### config.mk
export PLATFORM = ihp-sg13g2
export DESIGN_NAME = adc_line_seq_flat
export DESIGN_NICKNAME = d
export VERILOG_FILES = /design/src/rtl/adc_seq_pkg.sv /design/src/rtl/adc_line_seq_if.sv /design/src/rtl/pix_fifo.sv /design/src/rtl/adc_line_seq.sv /design/src/flat_wrapper.sv
export SDC_FILE = /design/constraint.sdc
export NUM_CORES = 1
export LEC_CHECK = 0
export CAP_MARGIN = 10
export CORE_UTILIZATION = 57
export CTS_CLUSTER_DIAMETER = 60
export DETAILED_ROUTE_END_ITERATION = 8
export DONT_BUFFER_PORTS = 1
export PLACE_DENSITY = 0.8
export SETUP_SLACK_MARGIN = 0.05
export SYNTH_ARGS = -nofsm -noshare
export SYNTH_HDL_FRONTEND = slang
export SYNTH_SLANG_ARGS = --single-unit
### constraint.sdc
create_clock -name clk -period 1.5 [get_ports clk]
set_input_delay 0.3 -clock clk [delete_from_list [all_inputs] [get_ports clk]]
set_output_delay 0.3 -clock clk [all_outputs]
set_load 0.005 [all_outputs]
### src/rtl/adc_seq_pkg.sv
// Shared definitions for the ADC line sequencer: sample resolution, FSM state
// encoding, FIFO entry layout and parameter defaults.
package adc_seq_pkg;

    localparam int unsigned ADC_RES = 8;

    localparam int unsigned PIXELS_PER_LINE_DEF = 112;
    localparam int unsigned SAMPLE_GAP_DEF      = 4;
    localparam int unsigned TIMEOUT_DEF         = 64;
    localparam int unsigned FIFO_DEPTH_DEF      = 16;

    typedef enum logic [1:0] {
        StIdle = 2'd0,
        StConv = 2'd1,
        StGap  = 2'd2
    } seqState_e;

    typedef struct packed {
        logic               last;
        logic [ADC_RES-1:0] sample;
    } pixEntry_t;

endpackage

### src/rtl/adc_line_seq_if.sv
// ADC handshake and pixel stream bundle. The sequencer uses the master side,
// the ADC driver / pixel consumer environment uses the slave side.
interface adc_line_seq_if;
    import adc_seq_pkg::*;

    logic               adc_start_n;
    logic               adc_done_n;
    logic [ADC_RES-1:0] adc_data;
    logic [ADC_RES-1:0] pix_data;
    logic               pix_last;
    logic               pix_valid;
    logic               pix_ready;

    modport master (
        output adc_start_n, pix_data, pix_last, pix_valid,
        input  adc_done_n, adc_data, pix_ready
    );

    modport slave (
        input  adc_start_n, pix_data, pix_last, pix_valid,
        output adc_done_n, adc_data, pix_ready
    );

endinterface

### src/rtl/pix_fifo.sv
// Synchronous single-clock FIFO with registered head/valid outputs.
// A push while full is ignored even if a pop happens in the same cycle.
module pix_fifo
    import adc_seq_pkg::*;
#(
    parameter int unsigned DEPTH = FIFO_DEPTH_DEF,
    parameter int unsigned WIDTH = ADC_RES + 1
) (
    input  logic             clk,
    input  logic             reset,
    input  logic             push,
    input  logic [WIDTH-1:0] wdata,
    input  logic             pop,
    output logic             full,
    output logic [WIDTH-1:0] head,
    output logic             valid
);
    localparam int unsigned AW = (DEPTH > 1) ? $clog2(DEPTH) : 1;
    localparam logic [AW:0] CountFull = (AW+1)'(DEPTH);

    logic [WIDTH-1:0] mem [DEPTH];
    logic [AW-1:0]    wrPtrQ, wrPtrD, rdPtrQ, rdPtrD;
    logic [AW:0]      countQ, countD;
    logic [WIDTH-1:0] headQ, headD;
    logic             validQ;
    logic             wrEn, rdEn;

    assign full  = (countQ == CountFull);
    assign wrEn  = push && !full;
    assign rdEn  = pop && validQ;
    assign head  = headQ;
    assign valid = validQ;

    // Pointer/occupancy update and the head value as it will look next cycle
    always_comb begin
        wrPtrD = wrEn ? wrPtrQ + AW'(1) : wrPtrQ;
        rdPtrD = rdEn ? rdPtrQ + AW'(1) : rdPtrQ;
        countD = countQ;
        if (wrEn && !rdEn) begin
            countD = countQ + (AW+1)'(1);
        end else if (!wrEn && rdEn) begin
            countD = countQ - (AW+1)'(1);
        end
        headD = '0;
        if (countD != '0) begin
            // The new head may be the entry being written this very cycle
            headD = (wrEn && (wrPtrQ == rdPtrD)) ? wdata : mem[rdPtrD];
        end
    end

    // Storage array, no reset needed since the head is masked when empty
    always_ff @(posedge clk) begin
        if (wrEn) begin
            mem[wrPtrQ] <= wdata;
        end
    end

    // Control registers
    always_ff @(posedge clk) begin
        if (reset) begin
            wrPtrQ <= '0;
            rdPtrQ <= '0;
            countQ <= '0;
            headQ  <= '0;
            validQ <= 1'b0;
        end else begin
            wrPtrQ <= wrPtrD;
            rdPtrQ <= rdPtrD;
            countQ <= countD;
            headQ  <= headD;
            validQ <= (countD != '0);
        end
    end

endmodule

### src/rtl/adc_line_seq.sv
// ADC line sequencer: on line_start requests PIXELS_PER_LINE conversions from
// an ADC driver, spacing them by SAMPLE_GAP idle cycles, and queues the
// samples with an end-of-line marker into pix_fifo.
// Optional feature: define ADC_LINE_SEQ_TESTPAT_EN to let tp_sel replace the
// ADC sample by the pixel index.
module adc_line_seq
    import adc_seq_pkg::*;
#(
    parameter int unsigned PIXELS_PER_LINE = PIXELS_PER_LINE_DEF,
    parameter int unsigned SAMPLE_GAP      = SAMPLE_GAP_DEF,
    parameter int unsigned TIMEOUT         = TIMEOUT_DEF,
    parameter int unsigned FIFO_DEPTH      = FIFO_DEPTH_DEF
) (
    input  logic           clk,
    input  logic           reset,
    input  logic           enable,
    input  logic           line_start,
    input  logic           clear_err,
    input  logic           tp_sel,
    adc_line_seq_if.master bus,
    output logic           busy,
    output logic           overflow,
    output logic           timeout
);
    localparam int unsigned CW = (TIMEOUT > 1) ? $clog2(TIMEOUT) : 1;
    localparam logic [CW-1:0]      ConvLast = CW'(TIMEOUT - 1);
    localparam logic [ADC_RES-1:0] PixLast  = ADC_RES'(PIXELS_PER_LINE - 1);
    localparam logic [3:0]         GapLast  = 4'(SAMPLE_GAP - 1);
    localparam bit                 GapZero  = (SAMPLE_GAP == 0);

    seqState_e          stateQ, stateD;
    logic [ADC_RES-1:0] pixCntQ, pixCntD;
    logic [CW-1:0]      convCntQ, convCntD;
    logic [3:0]         gapCntQ, gapCntD;
    logic               doneQ;
    logic               startNQ, busyQ, overflowQ, timeoutQ;
    logic               overflowD, timeoutD;
    logic               capture, push, timeoutEvt;
    logic [ADC_RES-1:0] sample;
    pixEntry_t          entry, headEntry;
    logic               fifoFull, fifoValid;

`ifdef ADC_LINE_SEQ_TESTPAT_EN
    assign sample = tp_sel ? pixCntQ : bus.adc_data;
`else
    logic unusedTpSel;
    assign unusedTpSel = tp_sel;
    assign sample = bus.adc_data;
`endif

    // Sequencing: conversion handshake, gap timing, timeout and line end
    always_comb begin
        stateD       = stateQ;
        pixCntD      = pixCntQ;
        convCntD     = convCntQ;
        gapCntD      = gapCntQ;
        push         = 1'b0;
        timeoutEvt   = 1'b0;
        capture      = (stateQ == StConv) && doneQ && !bus.adc_done_n;
        entry.last   = (pixCntQ == PixLast);
        entry.sample = sample;
        unique case (stateQ)
            StIdle: begin
                if (line_start && enable) begin
                    stateD   = StConv;
                    pixCntD  = '0;
                    convCntD = '0;
                end
            end
            StConv: begin
                if (capture) begin
                    push     = 1'b1;
                    convCntD = '0;
                    if (entry.last || !enable) begin
                        stateD = StIdle;
                    end else begin
                        pixCntD = pixCntQ + ADC_RES'(1);
                        gapCntD = '0;
                        stateD  = GapZero ? StConv : StGap;
                    end
                end else if (convCntQ == ConvLast) begin
                    timeoutEvt = 1'b1;
                    convCntD   = '0;
                    stateD     = StIdle;
                end else begin
                    convCntD = convCntQ + CW'(1);
                end
            end
            StGap: begin
                // Nothing is in flight here, so a dropped enable ends the line now
                if (!enable) begin
                    stateD = StIdle;
                end else if (gapCntQ == GapLast) begin
                    gapCntD = '0;
                    stateD  = StConv;
                end else begin
                    gapCntD = gapCntQ + 4'd1;
                end
            end
            default: stateD = StIdle;
        endcase
        // A new event wins over a coincident clear
        overflowD = (push && fifoFull) || (overflowQ && !clear_err);
        timeoutD  = timeoutEvt || (timeoutQ && !clear_err);
    end

    // State, counters and registered status outputs
    always_ff @(posedge clk) begin
        if (reset) begin
            stateQ    <= StIdle;
            pixCntQ   <= '0;
            convCntQ  <= '0;
            gapCntQ   <= '0;
            doneQ     <= 1'b1;
            startNQ   <= 1'b1;
            busyQ     <= 1'b0;
            overflowQ <= 1'b0;
            timeoutQ  <= 1'b0;
        end else begin
            stateQ    <= stateD;
            pixCntQ   <= pixCntD;
            convCntQ  <= convCntD;
            gapCntQ   <= gapCntD;
            doneQ     <= bus.adc_done_n;
            startNQ   <= (stateD != StConv);
            busyQ     <= (stateD != StIdle);
            overflowQ <= overflowD;
            timeoutQ  <= timeoutD;
        end
    end

    pix_fifo #(
        .DEPTH (FIFO_DEPTH),
        .WIDTH (ADC_RES + 1)
    ) u_fifo (
        .clk   (clk),
        .reset (reset),
        .push  (push),
        .wdata (entry),
        .pop   (bus.pix_ready),
        .full  (fifoFull),
        .head  (headEntry),
        .valid (fifoValid)
    );

    assign bus.adc_start_n = startNQ;
    assign bus.pix_data    = headEntry.sample;
    assign bus.pix_last    = headEntry.last;
    assign bus.pix_valid   = fifoValid;
    assign busy            = busyQ;
    assign overflow        = overflowQ;
    assign timeout         = timeoutQ;

endmodule
### src/flat_wrapper.sv
// flat-port wrapper written by rule: the top's interface ports become plain ports
module adc_line_seq_flat import adc_seq_pkg::*;
#(
    parameter int unsigned PIXELS_PER_LINE = PIXELS_PER_LINE_DEF,
    parameter int unsigned SAMPLE_GAP      = SAMPLE_GAP_DEF,
    parameter int unsigned TIMEOUT         = TIMEOUT_DEF,
    parameter int unsigned FIFO_DEPTH      = FIFO_DEPTH_DEF
)
  (clk, reset, enable, line_start, clear_err, tp_sel, busy, overflow, timeout, bus_adc_start_n, bus_pix_data, bus_pix_last, bus_pix_valid, bus_adc_done_n, bus_adc_data, bus_pix_ready);
  adc_line_seq_if bus_i ();
  input  logic clk;
  input  logic reset;
  input  logic enable;
  input  logic line_start;
  input  logic clear_err;
  input  logic tp_sel;
  output logic busy;
  output logic overflow;
  output logic timeout;
  output wire logic [$bits(bus_i.adc_start_n)-1:0] bus_adc_start_n;
  output wire logic [$bits(bus_i.pix_data)-1:0] bus_pix_data;
  output wire logic [$bits(bus_i.pix_last)-1:0] bus_pix_last;
  output wire logic [$bits(bus_i.pix_valid)-1:0] bus_pix_valid;
  input wire logic [$bits(bus_i.adc_done_n)-1:0] bus_adc_done_n;
  input wire logic [$bits(bus_i.adc_data)-1:0] bus_adc_data;
  input wire logic [$bits(bus_i.pix_ready)-1:0] bus_pix_ready;
  assign bus_adc_start_n = bus_i.adc_start_n;
  assign bus_pix_data = bus_i.pix_data;
  assign bus_pix_last = bus_i.pix_last;
  assign bus_pix_valid = bus_i.pix_valid;
  assign bus_i.adc_done_n = bus_adc_done_n;
  assign bus_i.adc_data = bus_adc_data;
  assign bus_i.pix_ready = bus_pix_ready;
  adc_line_seq #(.PIXELS_PER_LINE(PIXELS_PER_LINE), .SAMPLE_GAP(SAMPLE_GAP), .TIMEOUT(TIMEOUT), .FIFO_DEPTH(FIFO_DEPTH)) u_core (.clk(clk), .reset(reset), .enable(enable), .line_start(line_start), .clear_err(clear_err), .tp_sel(tp_sel), .bus(bus_i), .busy(busy), .overflow(overflow), .timeout(timeout));
endmodule
After elaboration in Yosys (flattened, before gate mapping)
Memory sizes are Yosys's and may differ from the RTL's. A register that Yosys moved wholly into a read port is not among the register bits.
Index checks and enable logic that the tools add are counted.
- register bits after elaboration: 39
- ROM bits: 0
- output and inout port bits: 14
- memory bits (writable): 144
- bits in latches: 0
- memories kept: 1
- word-level logic and storage cells: 91
- input port bits: 16
- memory list (name ; depth ; bits a word ; read ports ; clocked after Yosys merged registers in ; write ports ; RTL line ; source):
    u_core.u_fifo.mem ; 16 ; 9 ; 1 ; 1 ; 1 ; pix_fifo.sv:21 ; logic [WIDTH-1:0] mem [DEPTH];
- divide/modulo/power cells: 0
- $lt $le $gt $ge: 0
- shift-type cells: 0
- eq/ne operators: 11
- add/sub/neg operators: 7
- multiplexer cells: 30
- bitwise operators: 1
- multiply operators: 0
- reduce and logical (&&, ||, !) cells: 28
- operator list (kind ; count):
    $mux 8 ; 3
    $mux 4 ; 5
    $mux 6 ; 3
    $pmux 8 s2 ; 1
    $add 4x1->4 const B ; 3
    $mux 2 ; 6
    $pmux 6 s2 ; 1
    $logic_and 1x1->1 ; 10
    $mux 5 ; 2
    $add 8x1->8 const B ; 1
    $eq 8x7->1 const B ; 1
    $pmux 4 s2 ; 1
    $reduce_and 4->1 ; 2
    $mux 1 ; 7
    $add 6x1->6 const B ; 1
    $eq 6x6->1 const B ; 1
    $logic_not 1->1 ; 6
    $ne 2x1->1 const B ; 3
    $pmux 2 s3 ; 1
    $reduce_bool 2->1 ; 3
    $add 5x1->5 const B ; 1
    $eq 5x5->1 const B ; 1
    $reduce_bool 5->1 ; 1
    $sub 5x1->5 const B ; 1
    9 further kinds ; 12

Longest topological paths before layout
Gate-level depths: netlist of the first run.
- depth after elaboration: 13
- mapped depth: 11
- mapped depth without buffers: 7

By module
From an unflattened synthesis of the first run, not the netlist that was laid out.
- cell total of the unflattened synthesis: 948
- area total of the unflattened synthesis: 18869.6 um^2
- modules (own cells, without submodules) (module ; area each (um^2) ; cells an instance ; instances ; seq. area each (um^2)):
    pix_fifo ; 16393.0 ; 795 ; 1 ; 8181.1
    adc_line_seq ; 2476.5 ; 153 ; 1 ; 1224.7

Least setup slack after synthesis of the first run
Ideal clock, no wire load.
- path kind: input to register
- start: in bus_pix_ready
- end: reg u_core.u_fifo.headQ[1] (netlist: u_core.u_fifo.head[1]), read port of u_core.u_fifo.mem
- path buffers: 3
- required time: 1.375 ns
- setup time: 0.125 ns
- arrival time: 1.344 ns
- path slack: 0.030 ns
- stages on the path: 10
- cells stage by stage: and2_1 > buf_8 > xnor2_1 > xnor2_1 > and4_1 > buf_2 > nor2b_2 > buf_8 > nor3_1 > nor3_2
- longest elaborated chain between the ends: 7
- elaborated cells on any way between the ends: 10
- those cells by class: mux (3); bitwise (1); reduce/logical (6)
- RTL lines (item ; RTL line ; source):
    start: declaration ; flat_wrapper.sv:26 ; input wire logic [$bits(bus_i.pix_ready)-1:0] bus_pix_ready;
    $logic_and 1x1->1 * ; pix_fifo.sv:30 ; assign rdEn = pop && validQ;
    $logic_and 1x1->1 / $logic_not 1->1 (equally long branches) ; pix_fifo.sv:41, pix_fifo.sv:39 ;
    $mux 5 / $logic_and 1x1->1 (equally long branches) ; pix_fifo.sv:41, pix_fifo.sv:39 ;
    $mux 5 ; pix_fifo.sv:39 ; if (wrEn && !rdEn) begin
    $reduce_bool 5->1 ; pix_fifo.sv:45 ; if (countD != '0) begin
    $not 1->1 (no source line) ; -- ;
    $reduce_or 2->1 (no source line) ; -- ;
    end: declaration ; pix_fifo.sv:24 ; logic [WIDTH-1:0] headQ, headD;
Every way passes the cells marked *; elsewhere a longest branch is shown, timed or not.
A chain may end at the register's enable or synchronous reset.

Worst setup path after layout of the first run
- start: reg u_core.u_fifo.validQ (netlist: u_core.u_fifo.valid)
- end: reg u_core.u_fifo.headQ[3] (netlist: u_core.u_fifo.head[3]), read port of u_core.u_fifo.mem
- longest elaborated chain between the ends: 7
- elaborated cells on any way between the ends: 10
- those cells by class: mux (3); bitwise (1); reduce/logical (6)
- RTL lines (item ; RTL line ; source):
    start: declaration ; pix_fifo.sv:25 ; logic validQ;
    start signal: assignment ; pix_fifo.sv:71 ; validQ <= (countD != '0);
    $logic_and 1x1->1 * ; pix_fifo.sv:30 ;
    $logic_and 1x1->1 / $logic_not 1->1 (equally long branches) ; pix_fifo.sv:41, pix_fifo.sv:39 ;
    $mux 5 / $logic_and 1x1->1 (equally long branches) ; pix_fifo.sv:41, pix_fifo.sv:39 ;
    $mux 5 ; pix_fifo.sv:39 ;
    $reduce_bool 5->1 ; pix_fifo.sv:45 ;
    $not 1->1 (no source line) ; -- ;
    $reduce_or 2->1 (no source line) ; -- ;
Marked as above.

==> reports/summary.txt, run 1 <==
status - finished with violations
violated checks - fanout limit
vias per std cell - 6.132
Hold Path Origin - reset
Cell Count Post-Placement - 1,250
DP Wirelength - 25.66 mm
core area - 32,150 um^2
Pre-Repair DR Iteration Count - 5
hold slack - 0.04261 ns
pre-CTS setup slack - -0.09110 ns
CTS tree - built
port buffer count - 0
Root Buffer - buf_8
post-synthesis simple-gate area fraction - 13.82%
Post-synth top cells - mux2_1 (193), dfrbpq_1 (192), nor2_1 (96), a21oi_1 (80), o21ai_1 (64)
fin crit share - 98.27%
fill count - 1,291
Clock Tree Buf Depth - 3
GRT Total Usage - 10.21%
Yosys top cell area share - 50.22%
most numerous cell in the Yosys netlist - mux2_1
max-slew violations - 0
Seq/Total Area, Yosys - 50.22%
Compound-Gate Fraction of Synth Area - 10.36%
final hold violation count - 0
sw frac - 18.77%
CP Max Fanout - 8
switching power - 2.649 mW
setup slack after layout - 0.02601 ns
later-pin clock latency in the skew report - 0.38 ns
remaining antenna violation count - 0
Remaining Overflow, GRT - 0
well-tap cell count - 0
# setup viols final - 0
vias after detailed routing - 8,149
Rows - 47
number of distinct library cells after synthesis - 34
DRC errors left - 0
global-route wire length before repair - 56.20 mm
Sequential Power Share - 52.4%
Crit path required time - 1.75 ns
number of global-route vias before repair - 8,170
min Tclk post-route - 1.474 ns
final non-filler cell total - 1,329
Final Power - 14.12 mW
worst vdd ir - 0.01056 V
Yosys reg bits - 192
Critical path origin - u_core.u_fifo.valid
layout cell share with drive strength beyond 1 - 15.73%
Post-synth top flop - dfrbpq_1
Worst Hold Class - input port to register
worst reg2reg path startpoint - u_core.u_fifo.valid
internal power consumption - 11.47 mW
RSZ-0062 raised after global routing - yes
htree depth - 5
initial antenna violation count - 0
Critical Path AT - 1.72 ns
Post-Syn Instances - 1,004
Worst-path clk slew - 0.03 ns
Synth Cell Area - 18,730 um^2
Sink Count - 192
largest net degree at the start of global routing - 34
largest family of logic cells by synthesized area - multiplexers
Ys Warns - 1
syn avg cell area - 18.66 um^2
DIE AREA - 46,770 um^2
CP Capture Type - register
Max-cap violations - 0
cells along the critical path - buf_2 -> nand2_2 -> buf_8 -> buf_8 -> buf_2 -> nand3_1 -> a21oi_2 -> a221oi_1 -> a221oi_1 -> nor3_2 -> nor3_2
clock share of power - 33.5%
leading area contributor after synthesis - dfrbpq_1
CP max stage delay - 0.25 ns
CTS Buf Count - 49
final RePlAce weighted congestion - 0.5079
Slew @ Worst Pin - 0.2733 ns
P&R area growth vs syn - 24.71%
post-synthesis xor/xnor area fraction - 1.627%
top area cells in the synthesized netlist - dfrbpq_1 (50%), mux2_1 (19%), a21oi_1 (3.9%)
Pwr per Cell Area - 604.4 nW/um^2
max-fanout violation count - 1
mux share of post-synthesis cell area - 18.70%
Final nets - 1,347
Max-slew headroom - 89.10%
routed wire length - 36.65 mm
Logic pwr share - 14.2%
Peak Freq - 0.6784 GHz
# IOs - 30
diode count - 0
Starting Density - 58.26%
Initial DRC Count - 494
Worst setup SP type - register
die width - 216.3 um
DIE HEIGHT - 216.3 um
Pleak - 737.6 nW
type of the worst setup path - register to register
CP max-delay cell - a221oi_1
routed length per instance - 27.58 um
clock skew - 0.01972 ns
[sequential cells by signal, summed over array words and instances (netlist names)]
name	count
u_core.bus.adc_start_n	1
u_core.busy	1
u_core.convCntQ	6
u_core.doneQ	1
u_core.gapCntQ	4
u_core.overflow	1
u_core.pixCntQ	8
u_core.stateQ	2
u_core.timeout	1
u_core.u_fifo.countQ	5
u_core.u_fifo.head	9
u_core.u_fifo.mem	144
u_core.u_fifo.rdPtrQ	4
u_core.u_fifo.valid	1
u_core.u_fifo.wrPtrQ	4
[path summary, 6_finish.rpt]
| path | to | slack [ns] | cells past startpoint |
|---|---|---|---|
| worst max-delay path | u_core.u_fifo.head[3] | 0.03 | 11 |
| worst min-delay path | u_core.bus.adc_start_n | 0.04 | 1 |
| worst max register to register | u_core.u_fifo.head[3] | 0.03 | 11 |
| worst min register to register | u_core.pixCntQ[7] | 0.30 | 2 |
[final cells by class]
class                           count  area [um^2]  share of cell area [%]
Inverter                           15        92.53                  0.3961
Timing Repair Buffer              185         2393                   10.25
Clock buffer                       49         1504                   6.439
Tie cell                          192         1393                   5.966
Multi-Input combinational cell    696         8564                   36.66
Sequential cell                   192         9411                   40.29
[routing by layer]
layer,global-route usage (%),up-vias,wire (um)
Metal1,-,4147,-
Metal2,25.63,3693,19200
Metal3,15.59,299,15430
Metal4,0.7745,10,1949
Metal5,0,-,72
[cells in the final DEF, fill, tap and decap left out, types with 2 or more instances in the layout]
master	count
inv_4	2
dfrbpq_2	3
nor3_1	12
nand2_1	38
nor3_2	20
buf_2	30
buf_16	17
a221oi_1	39
xor2_1	8
nor2b_2	3
and2_1	11
nor2b_1	14
nand2b_1	14
dlygate4sd3_1	5
and4_1	3
and3_1	4
a22oi_1	4
inv_1	13
buf_8	80
mux2_1	193
or2_1	25
nor2_1	89
buf_1	82
nor4_1	2
o21ai_1	64
nand3_1	24
dfrbpq_1	189
nand3b_1	8
a21oi_1	64
buf_4	20
nand2b_2	3
nand2_2	3
nor2_2	8
xnor2_1	13
nand4_1	6
or4_1	2
tiehi	192
a21oi_2	16
[stage by stage]
stage          setup TNS, ns  utilization, %  area, um^2
2_1_floorplan              0               -       20140
3_3_place_gp         -0.4296           65.82       21160
3_5_place_dp         -0.7146           65.82       21160
4_1_cts                    0           71.71       23050
5_1_grt              -0.1918           72.66       23360
6_report                   0           72.66       23360
[power groups by stage]
stage               Clock (mW)  Sequential, mW  Combinational, mW
floorplan                    0            7.41              0.995
global placement             0            7.44               1.61
detailed placement           0            7.45               1.65
CTS                       4.75            7.40               1.86
global route              4.97            7.41               2.15
finish                    4.72            7.39               2.00
[worst max-delay path, delay by kind of cell (launching register included)]
kind | cells | cell delay (ns)
buffers and inverters | 4 | 0.35
AO/OA/AOI/OAI | 3 | 0.47
flip-flops | 1 | 0.19
AND/OR/NAND/NOR | 4 | 0.35
[repair_timing]
action,4_1_cts,5_1_grt
endpoints found under the hold margin,33,5
gates resized for setup,36,41
endpoints found under the setup margin,9,87
setup buffers,17,4
pin swaps,28,28
hold buffers,2,3
[cell families after synthesis]
| logic type | after synthesis |
|---|---|
| buf+inv | 115 |
| simple gates | 293 |
| compound gates | 189 |
| flops | 192 |
| mux | 193 |
| other cells | 1 |
| xor+xnor | 21 |
No activity file was read; power rests on OpenSTA's default activity.
==> run 2: changes to the inputs <==
Settings changed: CORE_UTILIZATION 57 to 41, PLACE_DENSITY 0.8 to 0.6.
==> run 2 against run 1 <==
Net effect:
- the flow still finishes with violations (fanout limit)
- cell count about the same
- clock power up 1%
- wire length down 1.9%
- sequential power about the same
- global-route usage down 2.5 points
- count of clock-buffer cells in the layout unchanged
- critical path type unchanged
- critical endpoint is now u_core.u_fifo.head[5]
- largest cell class unchanged
==> reports/summary.txt, run 2 (synthesis results as in run 1) <==
status - finished with violations
violated checks - fanout limit
P&R area growth vs syn - 24.03%
Final nets - 1,346 (-0.074%)
CP max stage delay - 0.26 ns (about the same)
buffer and inverter count on the worst path - 5 (+1)
largest register by flop count - u_core.u_fifo.mem
clock skew - 0.007501 ns (-0.01222 ns)
port buffer count - 0 (unchanged)
routed length per instance - 27.07 um (-1.8%)
global-route wire length before repair - 55.42 mm (-1.4%)
sw frac - 18.95% (+0.18 points)
Sink Count - 192 (unchanged)
layout cell share with drive strength beyond 1 - 15.81% (+0.087 points)
Crit path required time - 1.75 ns (about the same)
Initial DRC Count - 401 (-19%)
Max-slew headroom - 88.82% (-0.28 points)
DIE AREA - 61,870 um^2 (+32%)
Logic pwr share - 13.5% (-0.7 points)
DIE HEIGHT - 248.7 um (+15%)
Critical Path AT - 1.73 ns (about the same)
GRT Total Usage - 7.720% (-2.5 points)
vias per std cell - 5.946 (-3.0%)
clock share of power - 33.9% (+0.4 points)
cells along the critical path - buf_8 -> and3_1 -> buf_8 -> xnor2_1 -> buf_1 -> buf_2 -> buf_8 -> a221oi_1 -> a221oi_1 -> nor3_2 -> nor3_2
max FFs per register - 144 (unchanged)
DRC errors left - 0 (unchanged)
Worst setup SP type - register
Slew @ Worst Pin - 0.2803 ns (+0.007031 ns)
Pwr per Cell Area - 605.4 nW/um^2 (+0.18%)
CTS Buf Count - 49 (unchanged)
Top Family by Delay on Critical Path - buffers and inverters
fin crit share - 98.45% (+0.18 points)
largest net degree at the start of global routing - 36 (+5.9%)
Sequential Power Share - 52.6% (+0.2 points)
CP max-delay cell - a221oi_1
# IOs - 30 (unchanged)
diode count - 0 (unchanged)
# setup viols final - 0 (unchanged)
max-fanout violation count - 1 (unchanged)
type of the worst setup path - register to register
commonest non-fill, non-tap cell in the layout - mux2_1
later-pin clock latency in the skew report - 0.38 ns (about the same)
setup_tns - 0 ns (unchanged)
Worst-path clk slew - 0.03 ns (about the same)
core area - 45,110 um^2 (+40%)
Pleak - 1521 nW (+110%)
final RePlAce weighted congestion - 0.4647 (-8.5%)
worst vdd ir - 0.009271 V (-12%)
die width - 248.7 um (+15%)
DP Wirelength - 25.98 mm (+1.3%)
crit-path most repeated cell - buf_8
Peak Freq - 0.6772 GHz (-0.18%)
most frequent cells in the layout - mux2_1 (193), tiehi (192), dfrbpq_1 (188)
CP Capture Type - register
switching power - 2.666 mW (+0.61%)
CP Max Fanout - 8 (unchanged)
Pre-Repair DR Iteration Count - 5 (unchanged)
remaining antenna violation count - 0 (unchanged)
CTS tree - built
RSZ-0062 raised after global routing - yes
htree depth - 5 (unchanged)
Max-cap violations - 0 (unchanged)
well-tap cell count - 0 (unchanged)
final hold violation count - 0 (unchanged)
Root Buffer - buf_8
Worst Hold Class - input port to register
Starting Density - 41.52% (-17 points)
initial antenna violation count - 0 (unchanged)
Finished Core Util - 51.50% (-21 points)
max-slew violations - 0 (unchanged)
Remaining Overflow, GRT - 0 (unchanged)
Rows - 56 (+19%)
internal power consumption - 11.40 mW (-0.60%)
Clock Tree Buf Depth - 3 (unchanged)
routed wire length - 35.95 mm (-1.9%)
number of global-route vias before repair - 8,194 (+0.29%)
vias after detailed routing - 7,896 (-3.1%)
min Tclk post-route - 1.477 ns (+0.002701 ns)
[run 2: cell types whose count changed in the layout (fill, tap and decap cells not counted), sizes merged]
cell,delta
buf,+3
dlygate4sd3,-4
[run 2: power groups by stage]
| stage | Sequential, mW | Combinational [mW] | Clock (mW) |
|---|---|---|---|
| after CTS | 7.40 | 1.67 | 4.85 |
| after global routing | 7.42 | 2.04 | 5.05 |
| after floorplan | 7.41 | 0.995 | 0 |
| final | 7.40 | 1.89 | 4.77 |
| after global placement | 7.46 | 1.54 | 0 |
| after detailed placement | 7.46 | 1.56 | 0 |
[run 2: worst register-to-register path, stage by stage (launching register included)]
cell and delay, ns:
dfrbpq_2 0.20, buf_8 0.08, and3_1 0.13, buf_8 0.10
xnor2_1 0.10, buf_1 0.09, buf_2 0.09, buf_8 0.08
a221oi_1 0.04, a221oi_1 0.26, nor3_2 0.09, nor3_2 0.09
[run 2: what timing repair did]
action                     4_1_cts  5_1_grt
hold endpoints to repair        35        0
setup endpoints to repair       56      130
setup buffers                   14       18
hold buffers                     1        0
pin swaps                       12       53
resized for setup               26       67
[run 2: layout make-up]
| type | count | area, um^2 |
|---|---|---|
| Sequential cell | 192 | 9413 |
| Tie cell | 192 | 1393 |
| Clock buffer | 49 | 1504 |
| Inverter | 15 | 88.91 |
| Fill cell | 2470 | 21880 |
| Multi-Input combinational cell | 696 | 8597 |
| Timing Repair Buffer | 184 | 2235 |
[run 2: final timing paths]
kind	startpoint	end	slack [ns]	cells after the start
max	u_core.u_fifo.valid	u_core.u_fifo.head[5]	0.02	11
min	reset	u_core.bus.adc_start_n	0.04	1
max reg2reg	u_core.u_fifo.valid	u_core.u_fifo.head[5]	0.02	11
min reg2reg	u_core.pixCntQ[7]	u_core.pixCntQ[7]	0.30	2
[run 2: through the flow]
stage | setup WS, ns | power, mW | instance area [um^2] | instances | hold slack (ns)
after floorplan | 0.03515 | 8.405 | 20140 | 1195 | 0.2743
after global placement | -0.1324 | 9.002 | 20910 | 1239 | 0.2961
after detailed placement | -0.2220 | 9.025 | 20920 | 1241 | 0.2937
after CTS | 0.03542 | 13.91 | 22670 | 1305 | 0.01835
after global routing | -0.07299 | 14.51 | 23230 | 1328 | 0.01300
final | 0.02331 | 14.07 | 23230 | 1328 | 0.03972
[run 2: routing by layer]
metal   share of wire [%]  global-route usage [%]  routed length [um]
Metal2                 52                   18.22               18570
Metal3                 46                   13.05               16480
Metal4                2.5                 0.08453                 886
Metal5              0.036                       0                  13
==> run 3: changes to the inputs <==
Settings changed: HOLD_SLACK_MARGIN from default to 0.08, SYNTH_HIERARCHICAL from default to 1.
==> run 3 against run 2 <==
Net effect:
- the flow still finishes with violations (fanout limit)
- combinational power decreased by 15%
- synthesized area increased by 0.75%
- clock power about the same
- wire length increased by 0.81%
- global-route usage decreased by 0.12 points
- flip-flop and latch count unchanged
- cell area increased by 0.23%
- power decreased by 2.1%
- core utilization decreased by 0.11 points
- synthesized cell count decreased by 5.6%
- critical path type unchanged
==> reports/summary.txt, run 3 <==
Slew @ Worst Pin - 0.2986 ns (+0.01826 ns)
diode count - 0 (unchanged)
P&R area growth vs syn - 23.39%
Critical Path AT - 1.74 ns (about the same)
final hold violation count - 0 (unchanged)
Synth Cell Area - 18,870 um^2 (+0.75%)
CTS tree - built
vias per std cell - 5.859 (-1.5%)
Sequential Power Share - 53.9% (+1.3 points)
top sig layer - Metal5
min Tclk post-route - 1.492 ns (+0.01518 ns)
Remaining Overflow, GRT - 0 (unchanged)
initial antenna violation count - 0 (unchanged)
Worst-path clk slew - 0.03 ns (about the same)
# IOs - 30 (unchanged)
max FFs per register - 144 (unchanged)
DIE AREA - 62,270 um^2 (+0.64%)
number of global-route vias before repair - 8,047 (-1.8%)
clock share of power - 34.5% (+0.6 points)
pre-CTS setup slack - -0.1318 ns (+0.09019 ns)
most numerous cell in the Yosys netlist - mux2_1
GRT Total Usage - 7.601% (-0.12 points)
Root Buffer - buf_8
CP Capture Type - register
Peak Freq - 0.6703 GHz (-1.0%)
# setup viols final - 0 (unchanged)
type of the worst setup path - register to register
internal power consumption - 11.23 mW (-1.4%)
most frequent cells in the layout - mux2_1 (223), tiehi (192), dfrbpq_1 (189)
die width - 249.5 um (+0.32%)
Pre-Repair DR Iteration Count - 5 (unchanged)
wire length on Metal2 - 19.05 mm (+2.6%)
Finished Core Util - 51.38% (-0.11 points)
Max-cap violations - 0 (unchanged)
final instance area - 23,280 um^2 (+0.23%)
Post-DP Area - 20,930 um^2 (about the same)
Final Power - 13.78 mW (-2.1%)
RSZ-0062 raised after global routing - yes
largest register by flop count - u_core/u_fifo/mem
Rows - 56 (unchanged)
CTS Buf Count - 49 (unchanged)
core area - 45,320 um^2 (+0.45%)
Worst setup SP type - register
switching power - 2.541 mW (-4.7%)
Initial DRC Count - 346 (-14%)
well-tap cell count - 0 (unchanged)
routed wire length - 36.24 mm (+0.81%)
Clock Tree Buf Depth - 3 (unchanged)
violated checks - fanout limit
Max-slew headroom - 88.09% (-0.73 points)
max-slew violations - 0 (unchanged)
Multi-input gate area - 8393 um^2 (-2.4%)
Crit path required time - 1.75 ns (about the same)
WL Metal3 - 16.42 mm (-0.35%)
clock skew - 0.008913 ns (+0.001412 ns)
DRC errors left - 0 (unchanged)
vias after detailed routing - 7,582 (-4.0%)
Logic pwr share - 11.6% (-1.9 points)
worst reg2reg path startpoint - u_core/u_fifo/valid
htree depth - 5 (unchanged)
largest net degree at the start of global routing - 29 (-19%)
Hold Path Origin - clear_err
Ys Warns - 5 (+4)
number of distinct library cells after synthesis - 36 (+5.9%)
Seq. cell area - 9411 um^2 (about the same)
Post-synth top cells - mux2_1 (223), dfrbpq_1 (192), and2_1 (55), nor2_1 (54), a221oi_1 (51)
status - finished with violations
Yosys top cell area share - 49.85% (-0.37 points)
Final nets - 1,312 (-2.5%)
worst vdd ir - 0.01054 V (+14%)
Pwr per Cell Area - 591.7 nW/um^2 (-2.3%)
max-fanout violation count - 1 (unchanged)
routed length per instance - 28.00 um (+3.5%)
Starting Density - 41.64% (+0.12 points)
setup slack after layout - 0.008137 ns (-0.01518 ns)
wire length on Metal4 - 739 um (-17%)
fin crit share - 99.46% (+1.0 points)
final RePlAce weighted congestion - 0.4545 (-2.2%)
Sink Count - 192 (unchanged)
hold slack - 0.1098 ns (+0.07006 ns)
Pleak - 1539 nW (+1.2%)
Post-Syn Instances - 948 (-5.6%)
remaining antenna violation count - 0 (unchanged)
syn avg cell area - 19.90 um^2 (+6.7%)
Yosys reg bits - 192 (unchanged)
Seq/Total Area, Yosys - 49.85% (-0.37 points)
sw frac - 18.45% (-0.50 points)
Post-synth top flop - dfrbpq_1
fill count - 2,463 (-0.28%)
Worst Hold Class - input port to register
CP Max Fanout - 6 (-2)
top area cells in the synthesized netlist - dfrbpq_1 (50%), mux2_1 (21%), a221oi_1 (3.9%)
Critical path origin - u_core/u_fifo/valid
global-route wire length before repair - 54.66 mm (-1.4%)
DIE HEIGHT - 249.5 um (+0.32%)
leading area contributor after synthesis - dfrbpq_1
commonest non-fill, non-tap cell in the layout - mux2_1
layout cell share with drive strength beyond 1 - 14.06% (-1.7 points)
port buffer count - 0 (unchanged)
later-pin clock latency in the skew report - 0.38 ns (about the same)
DP Wirelength - 25.32 mm (-2.5%)
==> run 3: cell type report <==
class / instances / share of cell area, %
Sequential cell: 192 / 40.42
Multi-Input combinational cell: 640 / 36.05
Timing Repair Buffer: 202 / 10.61
Clock buffer: 49 / 6.460
Tie cell: 192 / 5.985
Inverter: 19 / 0.4831
==> run 3: worst paths after layout <==
kind	slack, ns	endpoint	depth (start not counted)
worst min-delay path	0.11	u_core/timeout	3
worst min register to register	0.32	u_core/u_fifo/mem[9][4]	1
worst max register to register	0.008	u_core/u_fifo/head[7]	9
worst max-delay path	0.008	u_core/u_fifo/head[7]	9
==> run 3: what timing repair did <==
item / 4_1_cts / 5_1_grt
hold buffers: 14 / 0
setup endpoints to repair: 118 / 143
gates resized for setup: 19 / 36
setup buffers: 10 / 12
pin swaps: 21 / 24
endpoints found under the hold margin: 160 / 0
==> run 3: power groups by stage <==
stage                     Clock [mW]  Combinational [mW]  Sequential, mW
after floorplan                    0                1.11            7.41
after global placement             0                1.43            7.48
after detailed placement           0                1.44            7.49
after CTS                       4.83                1.56            7.43
after global routing            5.03                1.75            7.45
final                           4.75                1.60            7.43
==> run 3: cells by family (layout without fill, tap and decap cells) <==
logic type,count (synthesis),count (layout),share of synthesized area [%]
simple gates,277,277,13.64
mux,223,223,21.44
flops,192,192,49.85
compound gates,129,129,7.855
buf+inv,114,270,6.289
xor+xnor,11,11,0.8462
other cells,2,192,0.07692
==> run 3: per-layer routing <==
layer / GRT usage [%] / vias up
Metal1: - / 4030
Metal2: 18.46 / 3432
Metal3: 12.50 / 118
Metal4: 0 / 2
Metal5: 0 / -
==> run 3: through the flow <==
step | cells | setup TNS [ns]
after floorplan | 1138 | 0
after global placement | 1188 | -2.050
after detailed placement | 1188 | -2.379
after CTS | 1261 | 0
after global routing | 1294 | -1.195
final | 1294 | 0
==> run 3: critical path, cell delays in order (launching register included) <==
cell	delay, ns
dfrbpq_2	0.22
buf_1	0.08
nand3_1	0.12
or2_2	0.22
buf_8	0.10
a221oi_1	0.14
nor4_1	0.07
buf_2	0.10
a221oi_1	0.23
nor3_2	0.09
